[src/rtl/mrsc_rr_arbiter.sv]
// Round-robin arbiter: NREQ valid/ready requesters share one registered output slot
// that drives a single valid/ready completer at up to one beat per cycle.
module mrsc_rr_arbiter #(
  parameter int NREQ  = 4,
  parameter int DSIZE = 8,
  localparam int IDW  = $clog2(NREQ)
) (
  input  logic                  clk,
  input  logic                  rstn,
  input  logic [NREQ-1:0]       req_valid,
  input  logic [NREQ*DSIZE-1:0] req_data,
  output logic [NREQ-1:0]       req_ready,
  output logic                  cpl_valid,
  output logic [DSIZE-1:0]      cpl_data,
  input  logic                  cpl_ready,
  output logic [IDW-1:0]        grant_id
);

  typedef enum logic {EMPTY, FULL} state_t;

  state_t           state_p0, state_nxt;
  logic [DSIZE-1:0] data_p0, data_nxt;
  logic [IDW-1:0]   id_p0, id_nxt;
  logic [IDW-1:0]   last_ptr_p0, last_ptr_nxt;

  logic             load_en;
  logic             any_valid;
  logic [IDW-1:0]   winner;
  logic             found;
  logic [IDW-1:0]   idx;

  // Search starts one past the last winner, so the latest winner gets lowest priority.
  always_comb begin
    winner = '0;
    found  = 1'b0;
    idx    = '0;
    for (int k = 1; k <= NREQ; k++) begin
      idx = IDW'((int'(last_ptr_p0) + k) % NREQ);
      if (!found && req_valid[idx]) begin
        found  = 1'b1;
        winner = idx;
      end
    end
  end

  assign any_valid = |req_valid;
  assign load_en   = (state_p0 == EMPTY) | cpl_ready;

  always_comb begin
    req_ready         = '0;
    req_ready[winner] = load_en & any_valid;
  end

  always_comb begin
    state_nxt    = state_p0;
    data_nxt     = data_p0;
    id_nxt       = id_p0;
    last_ptr_nxt = last_ptr_p0;
    if (load_en) begin
      if (any_valid) begin
        state_nxt    = FULL;
        data_nxt     = req_data[int'(winner)*DSIZE +: DSIZE];
        id_nxt       = winner;
        last_ptr_nxt = winner;
      end else begin
        state_nxt    = EMPTY;
      end
    end
  end

  // Output slot stage
  always_ff @(posedge clk or negedge rstn) begin
    if (!rstn) begin
      state_p0    <= EMPTY;
      data_p0     <= '0;
      id_p0       <= '0;
      last_ptr_p0 <= IDW'(NREQ - 1);
    end else begin
      state_p0    <= state_nxt;
      data_p0     <= data_nxt;
      id_p0       <= id_nxt;
      last_ptr_p0 <= last_ptr_nxt;
    end
  end

  assign cpl_valid = (state_p0 == FULL);
  assign cpl_data  = data_p0;
  assign grant_id  = id_p0;

endmodule
[config.mk]
export PLATFORM = ihp-sg13g2
export DESIGN_NAME = mrsc_rr_arbiter
export DESIGN_NICKNAME = d
export VERILOG_FILES = /design/src/rtl/mrsc_rr_arbiter.sv
export SDC_FILE = /design/constraint.sdc
export NUM_CORES = 1
export LEC_CHECK = 0
export BUFFER_PORTS_ARGS = -buffer_cell sg13g2_buf_4
export CAP_MARGIN = 25
export CORE_UTILIZATION = 38
export CTS_BUF_LIST = sg13g2_buf_4 sg13g2_buf_8 sg13g2_buf_16
export DETAILED_ROUTE_END_ITERATION = 10
export PLACE_DENSITY = 0.69
export RECOVER_POWER = 100
export SLEW_MARGIN = 5
export SYNTH_ARGS = -nofsm -noshare
export SYNTH_HDL_FRONTEND = slang
export SYNTH_SLANG_ARGS = --single-unit
[constraint.sdc]
create_clock -name clk -period 1.97 [get_ports clk]
set_clock_uncertainty 0.2 [all_clocks]
set_input_delay 0.394 -clock clk [delete_from_list [all_inputs] [get_ports clk]]
set_output_delay 0.394 -clock clk [all_outputs]
set_load 0.02 [all_outputs]
== Yosys cells after proc, flatten, opt, wreduce, memory -nomap -nowiden ==
Cells that the tools add are included.

* Add/sub/neg operators: 4
* $lt $le $gt $ge: 6
* Shift operators: 1
* Muxes and demuxes: 18
* Bitwise operators: 4
* Reductions and logical operators: 9

{| class="wikitable"
|+ Operator list
! kind !! number
|-
| $shiftx 32x6->8 || 1
|-
| $lt 2x3->1 const B || 5
|-
| $mux 1 || 9
|-
| $bmux 1 s2 || 4
|-
| $mux 2 || 4
|-
| $add 2x1->2 const B || 2
|-
| $add 2x2->2 const B || 2
|-
| $and 4x4->4 || 1
|-
| $logic_and 1x1->1 || 4
|-
| $reduce_or 4->1 || 1
|-
| $logic_not 1->1 || 3
|-
| $demux 1 s2 || 1
|-
| $ge 2x1->1 const B || 1
|-
| $reduce_and 2->1 || 1
|-
| $and 1x1->1 || 1
|-
| $not 1->1 || 1
|-
| $or 1x1->1 || 1
|}

* Flip-flop bits (word level): 13
* Input port bits: 39
* Output and inout port bits: 15
* Word-level logic and storage cells: 46

== Depth between registers and ports, before layout ==
Gate-level depths: netlist of run 1.

* Word-level depth: 18
* Depth in mapped cells: 8
* Depth with buffers taken out: 6

== Worst setup path before layout of run 1 ==
Ideal clock, no wire load.

* Path kind: input to output
* Start: input req_valid[0]
* End: output req_ready[0]
* Arrival: 1108 ps
* Required time: 1376 ps
* Setup slack: 268 ps
* Stages on the path: 7
* Path buffers: 2
* Path through: nand2b_2 -> a21o_1 -> nand3_1 -> buf_4 -> buf_8 -> nor2b_1 -> nor2b_1

* Word-level cells in the longest chain between the ends: 17
* Elaborated cells between the ends (all ways): 29
* Those cells by class: 2 x order compare; 17 x mux; 2 x bitwise; 8 x reduce/logical

{| class="wikitable"
|+ RTL lines
! item !! line !! RTL
|-
| start, declared || 10 || <nowiki>input logic [NREQ-1:0] req_valid,</nowiki>
|-
| $bmux 1 s2 || 39 || <nowiki>if (!found && req_valid[idx]) begin</nowiki>
|-
| $mux 1 (implied by the code) || 39 ||
|-
| $mux 1 || 39 ||
|-
| $logic_not 1->1 || 39 ||
|-
| $logic_and 1x1->1 || 39 ||
|-
| $mux 1 || 39 ||
|-
| $logic_not 1->1 || 39 ||
|-
| $logic_and 1x1->1 || 39 ||
|-
| $mux 1 || 39 ||
|-
| $logic_not 1->1 || 39 ||
|-
| $logic_and 1x1->1 || 39 ||
|-
| $mux 2 || 39 ||
|-
| $lt 2x3->1 (implied by the code) or $ge 2x1->1 (tied branches) || 51 || <nowiki>req_ready[winner] = load_en & any_valid;</nowiki>
|-
| $logic_and 1x1->1 (implied by the code) || 51 ||
|-
| $mux 1 (implied by the code) || 51 ||
|-
| $demux 1 s2 || 51 ||
|-
| $and 4x4->4 (no line) * || -- ||
|-
| end, declared || 12 || <nowiki>output logic [NREQ-1:0] req_ready,</nowiki>
|}

Mark *: on every way between the ends. The rest lies on a longest branch, timed or not. The select of a mux whose other input is x is not followed.

== Worst setup path in the final report of run 1 ==
* Start: input req_valid[3]
* End: output req_ready[3]

The elaborated chain is that of the path after synthesis.

==> summary.txt, run 1 <==
Logic synthesis
  • Yosys top cell area share: 42.0%
  • Sequential area share after synthesis: a little over two fifths
  • Syn Area/Cell: 17.4 sq um
  • Cell taking the most area after synthesis: dfrbpq_1
  • FF+latch count, synth: 13
  • Syn Nets: between 100 and 150
  • Warnings from Yosys: 1
  • Mapped Area: roughly 1500 sq um
  • Synthesized instance count: 87
  • Post-synth cell types: 23
  • Largest cells by area after synthesis: dfrbpq_1 (42%), mux2_1 (19%), nand2_1 (7.7%)

STA
  • Slew margin rel.: between 80% and 90%
  • Hold Slack: 0.0836 ns
  • Fmax: 550 MHz
  • Setup tns final: 0 ns
  • Min Tclk post-route: between 1.5 and 2 ns
  • Pins over their fanout limit: 0
  • RSZ-0062 raised after global routing: false
  • Least-Margin Pin Slew: 0.309 ns
  • Final Cycle Share: between 90 and 100%
  • Final setup fails: 0
  • Slew Limit Fails: 0
  • Final hold vios: 0
  • Setup ws final: about 0.15 ns

Floorplanning
  • Row cnt: 16
  • Tapcell count: 0
  • Die Area: between 9000 and 10000 sq um
  • # IOs: 54
  • Die W: about 100 microns
  • Die H: between 90 and 100 microns
  • Starting density of the core: 39.9%
  • Core ar.: between 3000 and 4000 sq um

Worst hold path
  • Worst Hold Class: reg -> reg
  • HP Start: cpl_data[5]$_DFFE_PN0P_
  • End of the worst hold path: cpl_data[5]$_DFFE_PN0P_
  • Hold path cells: 2

Power and ir drop
  • P_leak: between 0.1 and 0.15 uW
  • VDD IR-drop max: 7.42 mV
  • PwrDens: ~380 nW/um^2

Route
  • First drt pass iteration count: 4
  • Drt via density: 5.29
  • Post-route ant nets: 0
  • Total wire length: approximately 3700 microns
  • DRC: 0
  • Detailed-route via count: between 700 and 800
  • Wire per inst: around 25 microns
  • DR iter-0 viols: 24

Placement
  • Detail Placement HPWL: roughly 3200 microns
  • RePlAce Congestion: between 0.5 and 0.6
  • Port bufs: 53
  • Setup WS pre-CTS: about 0.12 ns
  • Placed cells: 143

Flow run
  • Max Cap Viol: 0

GRT
  • All-Layer GR Usage: under 10%
  • Total gr overflow: 0
  • Metal2 Track Usage GR: a little over an eighth
  • Metal4 usage in global routing: 0%
  • Number of global-route vias before repair: 866
  • Global-route wire length before repair: around 5700 microns
  • Largest net degree at the start of global routing: 9
  • Initial antenna violation count: 0
  • Metal3 GRT Util: under 10%
  • Grt peak-use layer: Metal2

CTS
  • Post-CTS Resized: 0
  • H-tree depth: 1
  • Clock Path Buffers: 2
  • Clock root buffer: buf_4
  • Clock sinks: 13
  • CTS Hold Bufs: 0
  • CTS tree: done
  • CTS clk-pin slew, worst paths: around 0.050 ns
  • Postcts setup bufs: 0
  • Number of CTS-inserted buffers: 3
  • Worst skew pair latency: approximately 0.17 ns

Outcome
  • Status: finished, final reports clean

Cells and area
  • Cell Count, Final, Fillers Out: 147
  • Antenna cells: 0
  • # fillers: around 220
  • Nets: ~190
  • Syn-to-layout area delta: 44.4%
  • Share of cells above drive strength 1: between 30% and 40%

Setup path
  • RR Endpoint: cpl_data[2]$_DFFE_PN0P_
  • Crit-path max FO: 5
  • Reg2Reg Depth: 8
  • Register-to-Register Setup Slack: 0.31 ns
  • Startpoint types: primary input
  • CP required: between 1 and 1.5 ns
  • Crit end category: output port
  • Setup CP Type: in -> out
  • Worst r2r src: last_ptr_p0[1]$_DFFE_PN1P_
  • Crit path DAT: 1.23 ns
-- per-layer routing --
layer,up-vias,routed length [microns],share of wire (%)
Metal1,441,-,-
Metal2,331,1920,52
Metal3,6,1780,48
Metal4,0,21,0.56
Metal5,-,0,0
-- registers in the layout, indices dropped and copies added, names as in the netlist --
register,cells
grant_id,2
cpl_valid,1
last_ptr_p0,2
cpl_data,8
-- stage by stage --
stage          utilization (%)  total power [uW]  cell area (sq um)
3_3_place_gp              59.4               762               2260
6_report                  57.6               831               2190
4_1_cts                   60.7               884               2310
3_5_place_dp              59.4               769               2260
2_1_floorplan                -               634               1520
5_1_grt                   57.6               878               2190
-- synthesized netlist by cell type --
master	instances
a21o_1	3
a21oi_1	2
a21oi_2	1
a22oi_1	9
and2_1	2
buf_4	2
buf_8	2
dfrbpq_1	13
inv_1	2
mux2_1	16
mux2_2	1
nand2_1	16
nand2b_1	2
nand2b_2	1
nand3_1	2
nand3b_1	1
nor2_1	1
nor2_2	1
nor2b_1	3
nor2b_2	2
nor3_1	2
o21ai_1	1
or2_1	2
-- worst max path at each step --
stage | start | end | slack, ns | cells after the start
global route | req_valid[3] | req_ready[3] | 0.05 | 7
finish | req_valid[3] | req_ready[3] | 0.15 | 7
global placement | req_valid[0] | cpl_data[2]$_DFFE_PN0P_ | 0.16 | 9
detailed placement | req_valid[0] | cpl_data[0]$_DFFE_PN0P_ | 0.12 | 9
CTS | last_ptr_p0[1]$_DFFE_PN1P_ | req_ready[2] | 0.18 | 5
floorplan | req_valid[0] | req_ready[0] | 0.27 | 7
-- area by class of cell --
cell class | instances | area, sq um | area share [%]
Inverter | 2 | 10.9 | 0.497
Clock inverter | 1 | 5.44 | 0.249
Timing Repair Buffer | 60 | 704 | 32.1
Multi-Input combinational cell | 68 | 789 | 36.0
Sequential cell | 13 | 637 | 29.1
Clock buffer | 3 | 43.5 | 1.99
-- cell usage in the layout (no fill, tap or decap) --
| master | Yosys | routed |
|---|---|---|
| dfrbpq_1 | 13 | 13 |
| buf_1 | 0 | 23 |
| nand2_1 | 16 | 16 |
| a21oi_1 | 2 | 2 |
| nor2_1 | 1 | 2 |
| o21ai_1 | 1 | 1 |
| nand2b_1 | 2 | 2 |
| nor2b_2 | 2 | 2 |
| nor3_1 | 2 | 2 |
| inv_1 | 2 | 3 |
| nor2b_1 | 3 | 3 |
| and2_1 | 2 | 2 |
| a21o_1 | 3 | 3 |
| a21oi_2 | 1 | 1 |
| a22oi_1 | 9 | 9 |
| nand3b_1 | 1 | 1 |
| mux2_2 | 1 | 1 |
| nand2b_2 | 1 | 1 |
| nand3_1 | 2 | 2 |
| mux2_1 | 16 | 16 |
| buf_4 | 2 | 40 |
| or2_1 | 2 | 2 |
-- cell families (layout without fill, tap and decap cells) --
group | Yosys count | after routing | synth area share, %
buf+inv | 6 | 66 | 5.74
compound gates | 16 | 16 | 11.7
flops | 13 | 13 | 42.0
simple gates | 35 | 35 | 20.1
mux | 17 | 17 | 20.5
-- worst max-delay path, cell delays in order --
cell and delay [ns]:
buf_1 0.10, nand3b_1 0.10, nand3_1 0.05, nand3_1 0.18
nor2_1 0.16, and2_1 0.13, buf_4 0.10
-- power breakdown --
group	total (uW)	internal, uW	switching, uW
Combinational	269	141	128
Sequential	449	429	20.0
Clock	113	57.7	55.0
Total	831	628	203
No activity file was read; power rests on OpenSTA's default activity.
==> run 2, diff against run 1 <==
--- a/config.mk
+++ b/config.mk
@@ -13,3 +13,2 @@
 export PLACE_DENSITY = 0.69
-export RECOVER_POWER = 100
 export SLEW_MARGIN = 5
==> constraint.sdc (replaced) <==
create_clock -name clk -period 1.97 [get_ports clk]
set_clock_uncertainty 0.2 [all_clocks]
set_input_delay 0.0985 -clock clk [delete_from_list [all_inputs] [get_ports clk]]
set_output_delay 0.0985 -clock clk [all_outputs]
set_load 0.02 [all_outputs]
==> run 2 against run 1 <==
Compared with the run above: design area up 7.9%; non-clock buffer count rose by 3; wire length increased by 4.2%; largest cell class is now buffers; highest routed layer unchanged.
==> summary.txt, run 2 (synthesis gave the netlist of run 1 again) <==
CTS
  • CTS Hold Bufs: 3
  • H-tree depth: 1
  • Postcts setup bufs: 0
  • CTS tree: done
  • Post-CTS Resized: 0
  • Number of CTS-inserted buffers: 3
  • Clock root buffer: buf_4
  • Worst skew pair latency: between 0.15 and 0.2 ns
  • Clock sinks: 13
  • CTS clk-pin slew, worst paths: 0.05 ns
  • Clock Path Buffers: 2

GRT
  • Metal3 GRT Util: a little under a tenth
  • Metal2 Track Usage GR: between 10% and 20%
  • Grt peak-use layer: Metal2
  • Number of global-route vias before repair: between 800 and 900
  • Largest net degree at the start of global routing: 9
  • All-Layer GR Usage: 5.92%
  • Total gr overflow: 0
  • Global-route wire length before repair: 6020 microns
  • Initial antenna violation count: 0
  • Metal4 usage in global routing: 0%

STA
  • Fmax: about 620 MHz
  • Final setup fails: 0
  • Least-Margin Pin Slew: approximately 0.29 ns
  • Final hold vios: 0
  • Setup tns final: 0 ns
  • Hold Slack: around 0.014 ns
  • Final Cycle Share: 81.8%
  • Slew margin rel.: 88.5%
  • Min Tclk post-route: between 1.5 and 2 ns
  • Slew Limit Fails: 0
  • Pins over their fanout limit: 0
  • RSZ-0062 raised after global routing: false

Cells and area
  • Final Cell Area: 2360 sq um
  • Cell Count, Final, Fillers Out: 150
  • # fillers: between 200 and 250
  • Most frequent cells in the layout: buf_4 (56), nand2_1 (16), mux2_1 (16)
  • Commonest non-fill, non-tap cell in the layout: buf_4
  • Syn-to-layout area delta: 55.7%
  • Number of flip-flops in the largest register: 8
  • Nets: 190
  • Share of cells above drive strength 1: 42.7%
  • Antenna cells: 0

Power and ir drop
  • VDD IR-drop max: roughly 2.6 mV
  • P_leak: between 0.1 and 0.15 uW
  • PwrDens: ~380 nW/um^2
  • Power consumption: 886 uW

Placement
  • RePlAce Congestion: 0.566
  • Placed cells: 143
  • Dpl cell area: between 2000 and 2500 sq um
  • Port bufs: 53
  • Detail Placement HPWL: between 3000 and 4000 microns

Flow run
  • Max Cap Viol: 0

Route
  • DR iter-0 viols: 73
  • DRC: 0
  • First drt pass iteration count: 4
  • Detailed-route via count: 830
  • Post-route ant nets: 0
  • Total wire length: slightly below 4000 microns
  • Wire per inst: 25.8 microns
  • Drt via density: roughly 5.5

Floorplanning
  • Die W: about 98 microns
  • Row cnt: 16
  • # IOs: 54
  • Core ar.: between 3000 and 4000 sq um
  • Die H: around 98 microns
  • Starting density of the core: between 30% and 40%
  • Die Area: 9640 sq um
  • Tapcell count: 0

Worst hold path
  • Worst Hold Class: in -> reg

Setup path
  • Setup CP Type: reg -> out
  • Crit-path max FO: 7
  • CP required: about 1.7 ns
  • Crit end category: output port
  • Startpoint types: flop
  • Crit path DAT: 1.31 ns

Outcome
  • Status: finished, final reports clean
[run 2: area by class of cell]
type | instances | area [sq um] | area share, %
timing repair buffer | 63 | 873 | 36.9
multi-input combinational | 68 | 793 | 33.6
clock buffer | 3 | 43.5 | 1.84
inverter | 2 | 10.9 | 0.461
sequential | 13 | 637 | 27.0
clock inverter | 1 | 5.44 | 0.230
[run 2: per-stage QoR]
step                setup WS (ns)  util, %
finish                      0.359     62.1
global route                0.223     62.1
floorplan                   0.697        -
global placement            0.482     59.5
detailed placement          0.419     59.5
CTS                         0.359     62.1
[run 2: layer usage]
layer / vias to the layer above / part of all wire, % / routed length (microns)
Metal3: 14 / 47 / 1840
Metal5: - / 0 / 0
Metal1: 442 / - / -
Metal4: 0 / 1.3 / 49
Metal2: 374 / 51 / 1990
[run 2: final timing paths]
path	startpoint	endpoint	slack, ns	cells past startpoint
hold / removal	req_data[7]	cpl_data[7]$_DFFE_PN0P_	0.01	4
max in group asynchronous	rstn	cpl_valid$_DFFE_PN0P_	1.02	3
hold reg to reg	cpl_data[3]$_DFFE_PN0P_	cpl_data[3]$_DFFE_PN0P_	0.09	2
setup reg to reg	last_ptr_p0[1]$_DFFE_PN1P_	cpl_data[0]$_DFFE_PN0P_	0.40	8
min in group asynchronous	rstn	cpl_data[6]$_DFFE_PN0P_	0.31	2
setup / recovery	last_ptr_p0[1]$_DFFE_PN1P_	req_ready[0]	0.36	7
[run 2: power breakdown]
group	switching [uW]	internal (uW)
combinational	132	183
sequential	23.5	429
clock	60.7	57.8
[run 2: worst max-delay path: stages (launching register included)]
cell	delay [ns]
dfrbpq_1	0.22
nand2b_2	0.13
a21o_1	0.11
nand3_1	0.11
buf_2	0.16
nor2b_1	0.14
nor2b_1	0.13
buf_4	0.13
==> run 3, diff against run 2 <==
Settings changed: PLACE_DENSITY 0.69 to 0.72.
Clock period 1.97 ns to 1.4 ns, I/O delays scaled along.
==> run 3 against run 2 <==
Compared with the run above: the flow now finishes with violations (negative hold slack); sequential share of layout area shrank 3.1 points; global-route usage up 0.28 points; hold slack got worse by 0.018 ns; die area did not move; total power grew 50%; non-clock buffer count rose by 19; critical path type unchanged; design area is 14% higher; core utilization increased by 8.4 points; final cell count rose by 13%; critical endpoint unchanged; clock-buffer cell count is the same; register-to-register slack worse by 0.34 ns; sequential cell count unchanged.
==> summary.txt, run 3 (synthesis gave the netlist of run 1 again) <==
CTS
  • Clock Path Buffers: 2
  • Worst skew pair latency: approximately 0.17 ns
  • CTS tree: done
  • Clock sinks: 13
  • H-tree depth: 1
  • CTS clk-pin slew, worst paths: approximately 0.05 ns
  • Number of CTS-inserted buffers: 3
  • Clock root buffer: buf_4

STA
  • Slew margin rel.: roughly 90%
  • Final hold vios: 2
  • Min Tclk post-route: roughly 1.4 ns
  • Hold Slack: -0.00404 ns
  • Slew Limit Fails: 0
  • RSZ-0062 raised after global routing: true
  • Fmax: 719 MHz
  • Pins over their fanout limit: 0
  • Final Cycle Share: between 90% and 100%
  • Final setup fails: 0
  • Least-Margin Pin Slew: between 0.2 and 0.25 ns

Route
  • DRC: 0
  • Detailed-route via count: about 900
  • Metal4 wire len: approximately 56 microns
  • Metal3 routed WL: roughly 1900 microns
  • Total wire length: 4270 microns
  • DR iter-0 viols: 32
  • First drt pass iteration count: 4
  • Drt via density: around 5.3
  • Post-route ant nets: 0
  • Wire per inst: roughly 25 microns
  • Metal2 WL: between 2000 and 2500 microns

Worst hold path
  • Worst Hold Class: in -> reg
  • Hold path cells: 4
  • End of the worst hold path: cpl_data[5]$_DFFE_PN0P_
  • HP Start: req_data[21]

Setup path
  • Crit end category: output port
  • Setup CP Type: reg -> out
  • Crit-path max FO: 5
  • Startpoint types: flop
  • CP required: around 1.1 ns
  • RR Endpoint: cpl_data[3]$_DFFE_PN0P_
  • Register-to-Register Setup Slack: ~0.06 ns
  • Max incr delay on CP: about 0.21 ns
  • Crit path DAT: between 1 and 1.5 ns
  • Slowest cell on crit path: dfrbpq_2
  • Worst path most repeated cell: nor2b_2
  • Reg2Reg Depth: 8
  • Critical path, cell by cell: nand2b_2 -> a21o_1 -> nand3_1 -> buf_2 -> nor2b_2 -> nor2b_2 -> buf_8
  • Worst r2r src: last_ptr_p0[1]$_DFFE_PN1P_

GRT
  • All-Layer GR Usage: 6.20%
  • Total gr overflow: 0
  • Global-route wire length before repair: 6470 microns
  • Largest net degree at the start of global routing: 9
  • Number of global-route vias before repair: between 900 and 1000
  • Initial antenna violation count: 0

Cells and area
  • Share of cells above drive strength 1: 45.6%
  • Most frequent cells in the layout: buf_4 (55), nand2_1 (16), mux2_1 (16)
  • Nets: ~210
  • Number of flip-flops in the largest register: 8
  • Commonest non-fill, non-tap cell in the layout: buf_4
  • Final Cell Area: approximately 2700 sq um
  • Cell Count, Final, Fillers Out: 169
  • Syn-to-layout area delta: 76.9%
  • Antenna cells: 0

Outcome
  • Failing checks: negative hold slack
  • Status: finished with violations

Floorplanning
  • Starting density of the core: about two fifths
  • Tapcell count: 0
  • Die Area: between 9000 and 10000 sq um
  • Row cnt: 16
  • Die W: 98.2 microns
  • Die H: slightly below 100 microns
  • # IOs: 54
  • Core ar.: 3800 sq um

Placement
  • Detail Placement HPWL: ~3300 microns
  • Placed cells: between 100 and 150
  • Dpl cell area: approximately 2300 sq um
  • Port bufs: 53
  • RePlAce Congestion: around 0.57

Power and ir drop
  • P_leak: slightly below 0.1 uW
  • PwrDens: 496 nW/um^2
  • VDD IR-drop max: between 6 and 7 mV

Flow run
  • Max Cap Viol: 0
run 3: changes by cell type in the layout (fill, tap and decap cells not counted), sizes merged:
| cell | change |
|---|---|
| buf | +10 |
| dlygate4sd3 | +9 |
run 3: critical path: cells and delay by family (launching register included):
kind / cells / cell delay, ns
and+or+nand+nor: 4 / 0.43
DFF: 1 / 0.21
buffers and inverters: 2 / 0.20
AOI/OAI and AO/OA: 1 / 0.11
run 3: worst max-delay path by stage:
stage / start / depth (start not counted) / end / slack, ns
after detailed placement: last_ptr_p0[1]$_DFFE_PN1P_ / 7 / cpl_data[5]$_DFFE_PN0P_ / -0.06
after global placement: last_ptr_p0[1]$_DFFE_PN1P_ / 7 / cpl_data[4]$_DFFE_PN0P_ / 0.04
after floorplan: last_ptr_p0[1]$_DFFE_PN1P_ / 8 / cpl_data[0]$_DFFE_PN0P_ / 0.13
final: last_ptr_p0[1]$_DFFE_PN1P_ / 7 / req_ready[0] / 0.008
after CTS: last_ptr_p0[1]$_DFFE_PN1P_ / 6 / req_ready[2] / 0.01
after global routing: last_ptr_p0[1]$_DFFE_PN1P_ / 7 / req_ready[0] / -0.07
run 3: layout make-up:
| class | count | area, sq um |
|---|---|---|
| Timing Repair Buffer | 82 | 1170 |
| Fill cell | 184 | 1120 |
| Multi-Input combinational cell | 68 | 813 |
| Sequential cell | 13 | 640 |
| Clock buffer | 3 | 43.5 |
| Inverter | 2 | 10.9 |
| Clock inverter | 1 | 5.44 |
run 3: layer usage:
metal	part of all wire, %	track usage (%)	up-vias
Metal1	-	-	481
Metal2	55	16.0	395
Metal3	44	9.63	19
Metal4	1.3	0	0
Metal5	0	0	-
run 3: metrics by stage:
step | utilization, % | TNS (ns) | setup slack, ns | hold WS (ns) | power [uW]
2_1_floorplan | - | 0 | 0.128 | -0.0330 | 892
3_3_place_gp | 60.5 | 0 | 0.0391 | 0.0723 | 1090
3_5_place_dp | 60.5 | -0.443 | -0.0615 | 0.0778 | 1100
4_1_cts | 68.2 | 0 | 0.0106 | 0.000450 | 1300
5_1_grt | 70.6 | -0.310 | -0.0735 | 0.00200 | 1400
6_report | 70.6 | 0 | 0.00837 | -0.00404 | 1330
run 3: power by group:
part | switching, uW | internal [uW]
clock | 81.4 | 81.3
combinational | 205 | 323
sequential | 33.4 | 606
run 3: what timing repair did:
action / CTS / global route
endpoints found under the setup margin: 12 / 10
gates resized for setup: 7 / 8
pin swaps: 1 / 9
endpoints found under the hold margin: 12 / 0
hold buffers: 12 / 0
setup buffers: 3 / 6
